<file path="src/rtl/tile_freq_meter.sv">
// rtl/tile_freq_meter.sv - gated rising-edge counter for one selectable tile signal
//
// Purpose: counts rising edges of a selected, synchronised tile signal over a
// fixed window of GATE_CYCLES clk cycles, then latches the result. Supports
// single-shot and continuous operation, and saturates with overflow reporting.
//
// Ports:
//   clk        system clock
//   rst        asynchronous active-high reset
//   tile_sig   asynchronous tile signals (each slower than clk/2)
//   sel        tile index, captured on start and at continuous restarts
//   start      level-sampled run request, honoured only when idle
//   continuous 1 = restart automatically after each report
//   byte_idx   result byte selector for byte_out
//   busy       high whenever a run is in progress
//   done       one-cycle pulse while a fresh result is presented
//   overflow   result saturated
//   count      last latched result
//   byte_out   selected byte of count, 0 when byte_idx is out of range
module tile_freq_meter #(
  parameter int NUM_TILES   = 4,
  parameter int SEL_W       = $clog2(NUM_TILES),
  parameter int CNT_W       = 16,
  parameter int GATE_CYCLES = 1024,
  parameter int SYNC_STAGES = 2,
  localparam int BI_W       = (CNT_W > 8) ? $clog2(CNT_W / 8) : 1
) (
  input  logic                 clk,
  input  logic                 rst,
  input  logic [NUM_TILES-1:0] tile_sig,
  input  logic [SEL_W-1:0]     sel,
  input  logic                 start,
  input  logic                 continuous,
  input  logic [BI_W-1:0]      byte_idx,
  output logic                 busy,
  output logic                 done,
  output logic                 overflow,
  output logic [CNT_W-1:0]     count,
  output logic [7:0]           byte_out
);

  localparam int NBYTES = CNT_W / 8;
  localparam int TW     = $clog2(GATE_CYCLES + SYNC_STAGES + 2);
  localparam logic [CNT_W-1:0] CNT_MAX = '1;

  localparam logic [1:0] S_IDLE   = 2'd0;
  localparam logic [1:0] S_SETTLE = 2'd1;
  localparam logic [1:0] S_GATE   = 2'd2;
  localparam logic [1:0] S_REPORT = 2'd3;

  logic [1:0]             state;
  logic [SEL_W-1:0]       sel_q;
  logic [SYNC_STAGES-1:0] sync_q;
  logic                   prev_q;
  logic [TW-1:0]          timer;
  logic [CNT_W-1:0]       counter;
  logic [CNT_W-1:0]       cnt_next;
  logic                   ovf;
  logic                   ovf_next;
  logic                   rise;

  // Edge detector always follows the synchroniser output, so the value seen
  // on the last SETTLE cycle is the reference for the first GATE cycle.
  assign rise = sync_q[SYNC_STAGES-1] & ~prev_q;

  always_comb begin
    cnt_next = counter;
    ovf_next = ovf;
    if (state == S_GATE && rise) begin
      if (counter == CNT_MAX) begin
        ovf_next = 1'b1;
      end else begin
        cnt_next = counter + 1'b1;
      end
    end
  end

  // The mux uses the captured index so a live sel change cannot corrupt a run.
  always_ff @(posedge clk or posedge rst) begin
    if (rst) begin
      sync_q <= '0;
      prev_q <= 1'b0;
    end else begin
      sync_q <= {sync_q[SYNC_STAGES-2:0], tile_sig[sel_q]};
      prev_q <= sync_q[SYNC_STAGES-1];
    end
  end

  always_ff @(posedge clk or posedge rst) begin
    if (rst) begin
      state    <= S_IDLE;
      sel_q    <= '0;
      timer    <= '0;
      counter  <= '0;
      ovf      <= 1'b0;
      count    <= '0;
      overflow <= 1'b0;
    end else begin
      case (state)
        S_IDLE: begin
          if (start) begin
            sel_q <= sel;
            timer <= '0;
            state <= S_SETTLE;
          end
        end
        S_SETTLE: begin
          counter <= '0;
          ovf     <= 1'b0;
          if (timer == TW'(SYNC_STAGES)) begin
            timer <= '0;
            state <= S_GATE;
          end else begin
            timer <= timer + 1'b1;
          end
        end
        S_GATE: begin
          counter <= cnt_next;
          ovf     <= ovf_next;
          if (timer == TW'(GATE_CYCLES - 1)) begin
            // Latch including any edge seen on this final gate cycle.
            count    <= cnt_next;
            overflow <= ovf_next;
            timer    <= '0;
            state    <= S_REPORT;
          end else begin
            timer <= timer + 1'b1;
          end
        end
        S_REPORT: begin
          counter <= '0;
          ovf     <= 1'b0;
          timer   <= '0;
          if (!continuous) begin
            state <= S_IDLE;
          end else if (sel == sel_q) begin
            // Same source: synchroniser is already primed, no settle gap.
            state <= S_GATE;
          end else begin
            sel_q <= sel;
            state <= S_SETTLE;
          end
        end
        default: state <= S_IDLE;
      endcase
    end
  end

  assign busy = (state != S_IDLE);
  assign done = (state == S_REPORT);

  always_comb begin
    byte_out = '0;
    for (int i = 0; i < NBYTES; i++) begin
      if (byte_idx == BI_W'(i)) begin
        byte_out = count[8*i +: 8];
      end
    end
  end

endmodule

</file>
<file path="config.mk">
export PLATFORM = asap7
export DESIGN_NAME = tile_freq_meter
export DESIGN_NICKNAME = d
export VERILOG_FILES = /design/src/rtl/tile_freq_meter.sv
export SDC_FILE = /design/constraint.sdc
export NUM_CORES = 1
export LEC_CHECK = 0
export BUFFER_PORTS_ARGS = -buffer_cell BUFx2_ASAP7_75t_R
export CAP_MARGIN = 30
export CORE_AREA = 1 1 12.2 12.4
export CORNER = BC
export CTS_CLUSTER_SIZE = 25
export DETAILED_ROUTE_END_ITERATION = 10
export DIE_AREA = 0 0 13.2 13.4
export MAX_ROUTING_LAYER = M5
export PLACE_DENSITY = 0.54
export SYNTH_ARGS = -nofsm -noshare
export SYNTH_HDL_FRONTEND = slang
export SYNTH_SLANG_ARGS = --single-unit
</file>
<file path="constraint.sdc">
# times in ps, capacitances in fF
create_clock -name clk -period 230 [get_ports clk]
set_input_delay 46 -clock clk [delete_from_list [all_inputs] [get_ports clk]]
set_output_delay 46 -clock clk [all_outputs]
set_load 0.5 [all_outputs]
</file>
==> reports/metrics.cfg, run 1 <==
[synthesis]
synthCells=287
yosysWarnings=1
yosysSeqAreaShare=0.463
synth-seq-cells=52
ys_types=35
async_flop_share=1.00
avgSynthCellArea_um2=0.148
synth_common_cells=DFFASRHQNx1 (52), INVx1 (36), AND2x2 (27)
yosysMostFrequentCell=DFFASRHQNx1
yosysTopAreaCell=DFFASRHQNx1
syn_area_um2=42.5
synthFlopType=DFFASRHQNx1
synth_top_area_frac=0.463
synthTopCellsByArea=DFFASRHQNx1 (46%), AND2x2 (5.6%), XOR2x2 (4.1%)

[timing]
max_freq_ghz=4.48
tightest_slew_ps=120
setup_violations=0
fin_crit_ps=223
relSlewSlack=0.625
final_hold_viol_count=0
clock_skew_ps=3.50
slew_violations=0
tns_ps=0
fin_crit_sh=0.971
rsz0062_at_grt=false

[route]
drtIter0Drc=42
wl_per_cell_um=1.61
routed-via-count=2738
route.detailed.drc=0
postRouteAntennaNets=0
wl_um=759
post_drt_via_cell_ratio=5.83
dr.pass1.iters=3

[pwr]
finalPower_w=0.000803
max-vdd-ir-drop_mv=5.17
p_leak_nw=26.5
power_density_nw_per_um2=15600

[global_route]
grt_pass1_wl_um=1270
grt_max_degree=53
first_global_vias=2629
grt-ovfl-total=0
grt_use_total=0.0716

[final_layout]
diodes=0
syn_to_final_growth_pct=20.7
fillerInstances=618
final_nets=398
regArea_um2=19.7
multi_input_area_um2=19.9
drive_gt1_frac=0.384

[clocking]
cts_resized=0
cts_inserted_buffers=5
cts_setup_buffers=0
cts_sinks=52
cts_buffer_depth=2
cts_htree_levels=2
cts_tree=built
cts-root-buf=BUFx4
path_clk_slew_ps=22
clkLatencyLatePin_ps=44
cts_hold_buffers=0

[setup_path]
path_buf_inv=0
r2r_cells=5
endpoint_kind=flip-flop
critPathMaxStageDelay_ps=55
cp_max_fo=5
slowest_stage=DFFASRHQNx1
cp_top_family=simple AND/OR/NAND/NOR gates
timing.rr.start=counter[4]
r2r_slack_ps=7
crit_arrival_ps=254
worstSetupStartpointType=flip-flop
crit_chain=OR4x2 -> OR2x2 -> OR5x1 -> XOR2x2 -> OA31x2
critical_path_required_ps=261
reg2reg_to=count[14]
worst-setup-path-type=flip-flop to flip-flop

[floorplanning]
fp.dieArea_um2=177
io_pins=38
die_w_um=13.2
core_um2=123
start_util=0.345
rows=41
die_h_um=13.4

[hold_path]
min-delay-start=sel[0]
hold_path_class=input port to flip-flop
hold_path_end=sel_q[0]
min_path_cells=2

[outcome]
status=finished clean

[place]
port_buffers=37
post-dp-hpwl_um=584
place.gp.congestion=0.608

[run]
max-cap-violations=0

through the flow:
| step | instances | worst slack [ps] | area, um^2 | utilization | hold slack (ps) |
|---|---|---|---|---|---|
| floorplan | 338 | 15.1 | 44.8 | - | 30.8 |
| global placement | 462 | 13.2 | 50.2 | 0.408 | 31.1 |
| global route | 470 | 1.11 | 51.3 | 0.417 | 12.4 |
| CTS | 470 | 6.82 | 51.3 | 0.417 | 14.2 |
| detailed placement | 462 | 9.67 | 50.2 | 0.408 | 31.3 |
| finish | 470 | 6.74 | 51.3 | 0.417 | 14.3 |
registers in the layout, summed over array words and instances (netlist names):
| signal | cells |
|---|---|
| ovf | 1 |
| sync_q | 2 |
| prev_q | 1 |
| overflow | 1 |
| count | 16 |
| sel_q | 2 |
| state | 2 |
| counter | 16 |
| timer | 11 |
cell usage in the layout (no fill, tap or decap), types with 6 or more instances in the layout:
master	n
AND2x2	27
AND3x1	7
AND4x1	6
AO21x1	18
BUFx2	37
BUFx3	18
DFFASRHQNx1	52
INVx1	36
NAND2x1	19
NOR2x1	10
OA21x2	15
OAI21x1	6
OR3x1	8
OR4x1	10
TIEHIx1	52
XNOR2x2	6
XOR2x2	11
cell families (layout without fill, tap and decap cells):
group,after synthesis,count (layout),synth area share
simple gates,113,113,0.260
compound gates,54,54,0.144
flops,52,52,0.463
buf+inv,50,100,0.0675
xor+xnor,17,17,0.0641
other cells,1,52,0.00103
routing by layer:
layer,up-vias,routed length [um],GRT usage
M1,1101,-,-
M2,1520,326,0.131
M3,104,370,0.110
M4,13,51,0.0167
M5,0,10,0.00984
M6,0,0,-
M7,-,0,-
cell type report:
type / instances / share of cell area
Multi-Input combinational cell: 184 / 0.388
Sequential cell: 52 / 0.384
Timing Repair Buffer: 55 / 0.0832
Tap cell: 82 / 0.0466
Tie cell: 52 / 0.0443
Inverter: 37 / 0.0318
Clock buffer: 8 / 0.0224
report_power, final:
part	internal, W	total, W	switching [W]
clock	0.000130	0.000238	0.000108
sequential	0.000257	0.000289	0.0000314
combinational	0.000127	0.000276	0.000148
total	0.000515	0.000803	0.000288
how the worst max path moves through the flow:
stage	start	to	slack, ps	depth (start not counted)
floorplan	counter[1]	counter[14]	15	5
global placement	counter[4]	counter[14]	13	5
detailed placement	counter[4]	counter[14]	10	5
CTS	counter[4]	counter[14]	7	5
global route	state[0]	timer[4]	1	7
finish	counter[4]	count[14]	7	5
No activity file was read; power rests on OpenSTA's default activity.
==> run 2: changes to the inputs <==
--- a/config.mk
+++ b/config.mk
@@ -14,5 +14,5 @@
 export DIE_AREA = 0 0 13.2 13.4
 export MAX_ROUTING_LAYER = M5
-export PLACE_DENSITY = 0.54
+export PLACE_DENSITY = 0.56
 export SYNTH_ARGS = -nofsm -noshare
 export SYNTH_HDL_FRONTEND = slang
==> constraint.sdc (replaced) <==
# times in ps, capacitances in fF
create_clock -name clk -period 185 [get_ports clk]
set_input_delay 18.5 -clock clk [delete_from_list [all_inputs] [get_ports clk]]
set_output_delay 18.5 -clock clk [all_outputs]
set_load 0.5 [all_outputs]
==> run 2 against run 1 <==
The flow now finishes with violations (setup timing); worst hold slack got worse by 6.8 ps; final area rose by 14%; routed wire length rose by 7.9%; clock power rose by 2%; critical endpoint is now counter[7]; register-to-register slack got worse by 24 ps; clock skew fell by 0.50 ps; combinational power rose by 80%; first-iteration DRC count rose by 29%; via count rose by 8.5%; critical path depth rose by 1; setup slack got worse by 24 ps; largest power group is now combinational cells.
==> reports/metrics.cfg, run 2 (synthesis results as in run 1) <==
[setup_path]
critical_path_required_ps=215
endpoint_kind=flip-flop
worstSetupStartpointType=flip-flop
crit_arrival_ps=233
timing.rr.start=state[0]
startpoint=state[0]
cp_max_fo=5
r2r_cells=6
r2r_slack_ps=-17
worst-setup-path-type=flip-flop to flip-flop
reg2reg_to=counter[7]
critPathCapture=counter[7]

[outcome]
violations=setup timing
status=finished, violations left

[global_route]
grtUsagem4=0.0156
grt_pass1_wl_um=1350
first_global_vias=2780
grt-ovfl-total=0
top_usage_layer=M2
grtUsagem2=0.132
grtUsagem3=0.124
grt_use_total=0.0764
grt_max_degree=53

[route]
route.detailed.drc=0
postRouteAntennaNets=0
drtIter0Drc=54
wl_m3_um=419
wl_m4_um=44
wl_m2_um=340
wl_um=819
dr.pass1.iters=3
routed-via-count=2971
post_drt_via_cell_ratio=5.61
wl_per_cell_um=1.55

[clocking]
clkLatencyLatePin_ps=44
cts_htree_levels=2
cts_inserted_buffers=5
cts_sinks=52
path_clk_slew_ps=21
cts-root-buf=BUFx4
cts_tree=built
cts_buffer_depth=2

[final_layout]
mostFrequentLayoutCell=BUFx3
regArea_um2=19.7
fillerInstances=626
final_nets=459
final_util=0.477
syn_to_final_growth_pct=38.2
multi_input_area_um2=21.4
final_cell_mix=BUFx3 (61), DFFASRHQNx1 (52), TIEHIx1 (52)
diodes=0
top_regs=count x16, counter x16, timer x11
drive_gt1_frac=0.498

[floorplanning]
core_um2=123
die_h_um=13.4
rows=41
start_util=0.345
io_pins=38
fp.dieArea_um2=177
die_w_um=13.2

[timing]
slew_violations=0
setup_violations=41
clock_skew_ps=3.00
final_hold_viol_count=0
finalWorstSetupSlack_ps=-17.5
fin_crit_ps=202
fin_crit_sh=1.09
rsz0062_at_grt=true
relSlewSlack=0.622
tightest_slew_ps=121
max_freq_ghz=4.94

[place]
place.gp.congestion=0.594
post-dp-hpwl_um=623
port_buffers=37

[pwr]
p_leak_nw=36.9
finalPower_w=0.00109
max-vdd-ir-drop_mv=9.23
power_density_nw_per_um2=18500

[run]
max-cap-violations=0

[hold_path]
hold_path_class=input port to flip-flop

-- run 2: stage by stage --
step | TNS [ps] | hold slack, ps | std cells | setup slack, ps | instance area (um^2)
after detailed placement | -373 | 31.1 | 502 | -19.3 | 54.4
after global placement | -385 | 31.0 | 502 | -18.8 | 54.4
after CTS | -350 | 6.80 | 523 | -15.9 | 57.4
final | -345 | 7.48 | 530 | -17.5 | 58.8
after floorplan | -343 | 21.4 | 338 | -26.5 | 45.4
after global routing | -501 | 6.42 | 530 | -20.4 | 58.8
-- run 2: final cells by class --
cell class / instances / share of cell area
inverters: 37 / 0.0285
multi-input cells: 184 / 0.365
flip-flops and latches: 52 / 0.335
tie cells: 52 / 0.0387
clock buffers: 7 / 0.0146
well taps: 82 / 0.0407
repair buffers: 116 / 0.177
-- run 2: worst max-delay path, cell delays in order (launching register included) --
cell and delay (ps):
DFFASRHQNx1 55, INVx4 7, OR5x1 35, BUFx3 22, OR4x1 28, XOR2x2 25, AND2x2 14
-- run 2: report_power, final --
group / internal, W / leakage (nW) / switching, W
clock: 0.000114 / 0.685 / 0.000128
sequential: 0.000320 / 5.31 / 0.0000274
combinational: 0.000261 / 30.9 / 0.000236
total: 0.000695 / 36.9 / 0.000391
-- run 2: how the worst min path moves through the flow --
stage | from | endpoint | cells past startpoint
floorplan | sel[0] | sel_q[0] | 1
global placement | sync_q[0] | sync_q[1] | 1
detailed placement | sync_q[0] | sync_q[1] | 1
CTS | continuous | state[1] | 5
global route | tile_sig[1] | sync_q[0] | 5
finish | tile_sig[1] | sync_q[0] | 5
-- run 2: layer usage --
metal | vias up | share of wire
M7 | - | 0
M6 | 0 | 0
M5 | 0 | 0.017
M4 | 12 | 0.054
M3 | 111 | 0.51
M2 | 1627 | 0.42
M1 | 1221 | -
-- run 2: repair_timing --
action | in CTS | in global routing
hold buffers | 5 | 0
pin swaps | 28 | 18
endpoints found under the setup margin | 45 | 44
cloned | 1 | 0
resized for setup | 22 | 8
hold endpoints to repair | 3 | 0
setup buffers | 8 | 7
==> run 3: changes to the inputs <==
- ABC_AREA: default -> 1
- CORE_AREA: 1 1 12.2 12.4 -> 1 1 12.9 13.1
- CTS_BUF_LIST: default -> BUFx16f_ASAP7_75t_R
- DIE_AREA: 0 0 13.2 13.4 -> 0 0 13.9 14.1
==> run 3 against run 2 <==
The flow still finishes with violations (setup timing); power up 37%; area after synthesis up 14%; die area up 11%; largest cell class unchanged.
==> reports/metrics.cfg, run 3 <==
[outcome]
status=finished, violations left
violations=setup timing

[synthesis]
yosysWarnings=1
synth-seq-cells=52
async_flop_share=1.00
synthFlopType=DFFASRHQNx1
avgSynthCellArea_um2=0.138
synth_top_area_frac=0.406
synthAdderAreaFrac=0
yosys.area_share.simple=0.302
yosysMostFrequentCell=INVx1
synth_common_cells=INVx1 (55), DFFASRHQNx1 (52), NAND2x1 (51)
synth-xor-area-share=0.0499
synthTopCellsByArea=DFFASRHQNx1 (41%), OAI21x1 (9.9%), NAND2x1 (9.2%)
synth_comb_area_leader=simple AND/OR/NAND/NOR gates
synth_compound_area_frac=0.168
yosysSeqAreaShare=0.406
yosysTopAreaCell=DFFASRHQNx1
ys_types=31
syn_area_um2=48.5
synthCells=352

[route]
routed-via-count=3304
wl_m2_um=367
dr.pass1.iters=3
wl_um=903
wl_per_cell_um=1.51
wl_m4_um=56
drtIter0Drc=44
route.detailed.drc=0
postRouteAntennaNets=0
post_drt_via_cell_ratio=5.53
highest_layer=M5
wl_m3_um=461

[timing]
final_hold_viol_count=0
setup_violations=7
tightest_slew_ps=74.0
rsz0062_at_grt=true
relSlewSlack=0.769
clock_skew_ps=2.87
fin_crit_sh=1.01
max_freq_ghz=5.35
slew_violations=0
finalWorstSetupSlack_ps=-1.78
fin_crit_ps=187

[final_layout]
syn_to_final_growth_pct=34.3
final_cell_mix=BUFx3 (61), INVx1 (53), DFFASRHQNx1 (52), TIEHIx1 (52), OAI21x1 (41)
final_nets=520
top_regs=count x16, counter x16, timer x11
instances_no_fill=598
diodes=0
stdcell_area_um2=65.2
drive_gt1_frac=0.367
mostFrequentLayoutCell=BUFx3

[floorplanning]
fp.dieArea_um2=196
start_util=0.345
rows=44
die_h_um=14.1
io_pins=38
core_um2=140
die_w_um=13.9

[pwr]
p_switching_w=0.000600
p_sw_frac=0.403
seqPwrFrac=0.254
intPower_w=0.000890
max-vdd-ir-drop_mv=7.27
combPwrFrac=0.470
p_leak_nw=40.5
clkPwrFrac=0.276
power_density_nw_per_um2=22900

[global_route]
first_global_vias=3145
grt_pass1_wl_um=1450
grt-ovfl-total=0
grt_use_total=0.0758
grt_max_degree=53

[clocking]
cts_htree_levels=2
cts_tree=built
cts-root-buf=BUFx16f
clkLatencyLatePin_ps=33
cts_buffer_depth=2
cts_sinks=52
cts_inserted_buffers=5
path_clk_slew_ps=10

[setup_path]
crit_arrival_ps=205
cp_max_fo=8
endpoint_kind=flip-flop
worstSetupStartpointType=flip-flop
critical_path_required_ps=204
r2r_cells=8
r2r_slack_ps=-2
worst-setup-path-type=flip-flop to flip-flop

[place]
port_buffers=37
place.gp.congestion=0.601
placed_cell_area_um2=60.6
post-dp-hpwl_um=698
dp_cells=571

[hold_path]
hold_path_class=input port to asynchronous set/reset pin

[run]
max-cap-violations=0

-- run 3: metal layers --
metal	track usage	vias to the layer above
M5	0.0161	0
M2	0.129	1828
M7	-	-
M6	-	0
M1	-	1350
M3	0.121	112
M4	0.0166	14
-- run 3: cell type report --
type | count | area, um^2
fillers | 727 | 75.3
multi-input cells | 231 | 26.3
flip-flops and latches | 52 | 19.7
repair buffers | 109 | 9.84
inverters | 58 | 2.70
well taps | 88 | 2.57
tie cells | 52 | 2.27
clock buffers | 5 | 1.60
clock inverters | 3 | 0.146
-- run 3: logic make-up after synthesis --
kind of cell              count (synthesis)
AOI/OAI and AO/OA                        72
xor gates and xnor gates                 15
buffers and inverters                    68
DFF                                      52
other                                     1
and+or+nand+nor                         144
-- run 3: power groups by stage --
stage,logic (W),registers (W),clock network [W]
after floorplan,0.000485,0.000395,0
after global placement,0.000635,0.000393,0
after detailed placement,0.000643,0.000394,0
after CTS,0.000685,0.000380,0.000416
after global routing,0.000737,0.000381,0.000430
final,0.000700,0.000379,0.000411
-- run 3: repair_timing --
action	in CTS	in global routing
cloned	0	3
endpoints found under the hold margin	2	0
setup buffers	4	11
resized for setup	4	19
hold buffers	2	0
pin swaps	5	15
setup endpoints to repair	33	34
-- run 3: worst paths after layout --
check,start,to
worst max-delay path,timer[0],count[5]
min in group clk,tile_sig[3],sync_q[0]
max in group asynchronous,rst,count[14]
worst min-delay path,rst,timer[1]
worst min register to register,sync_q[0],sync_q[1]
worst max register to register,timer[0],count[5]
-- run 3: through the flow --
step                      utilization  worst slack, ps  setup TNS (ps)  hold WS, ps  power [W]
after floorplan                     -            -11.9            -232         20.0   0.000880
after global placement          0.431            -4.39           -22.2         31.7    0.00103
after detailed placement        0.431            -7.25           -56.2         31.6    0.00104
after CTS                       0.450            -1.49           -8.57         8.91    0.00148
after global routing            0.464            -7.66            -152         10.5    0.00155
final                           0.464            -1.78           -7.03         8.37    0.00149
-- run 3: worst max-delay path: stages (launching register included) --
cell and delay, ps:
DFFASRHQNx1 44, NOR2x1 15, NAND2x2 14, NOR2x2 10, AND3x4 20, NAND3x2 25, BUFx12f 21, NAND2x1 9
OAI21x1 6
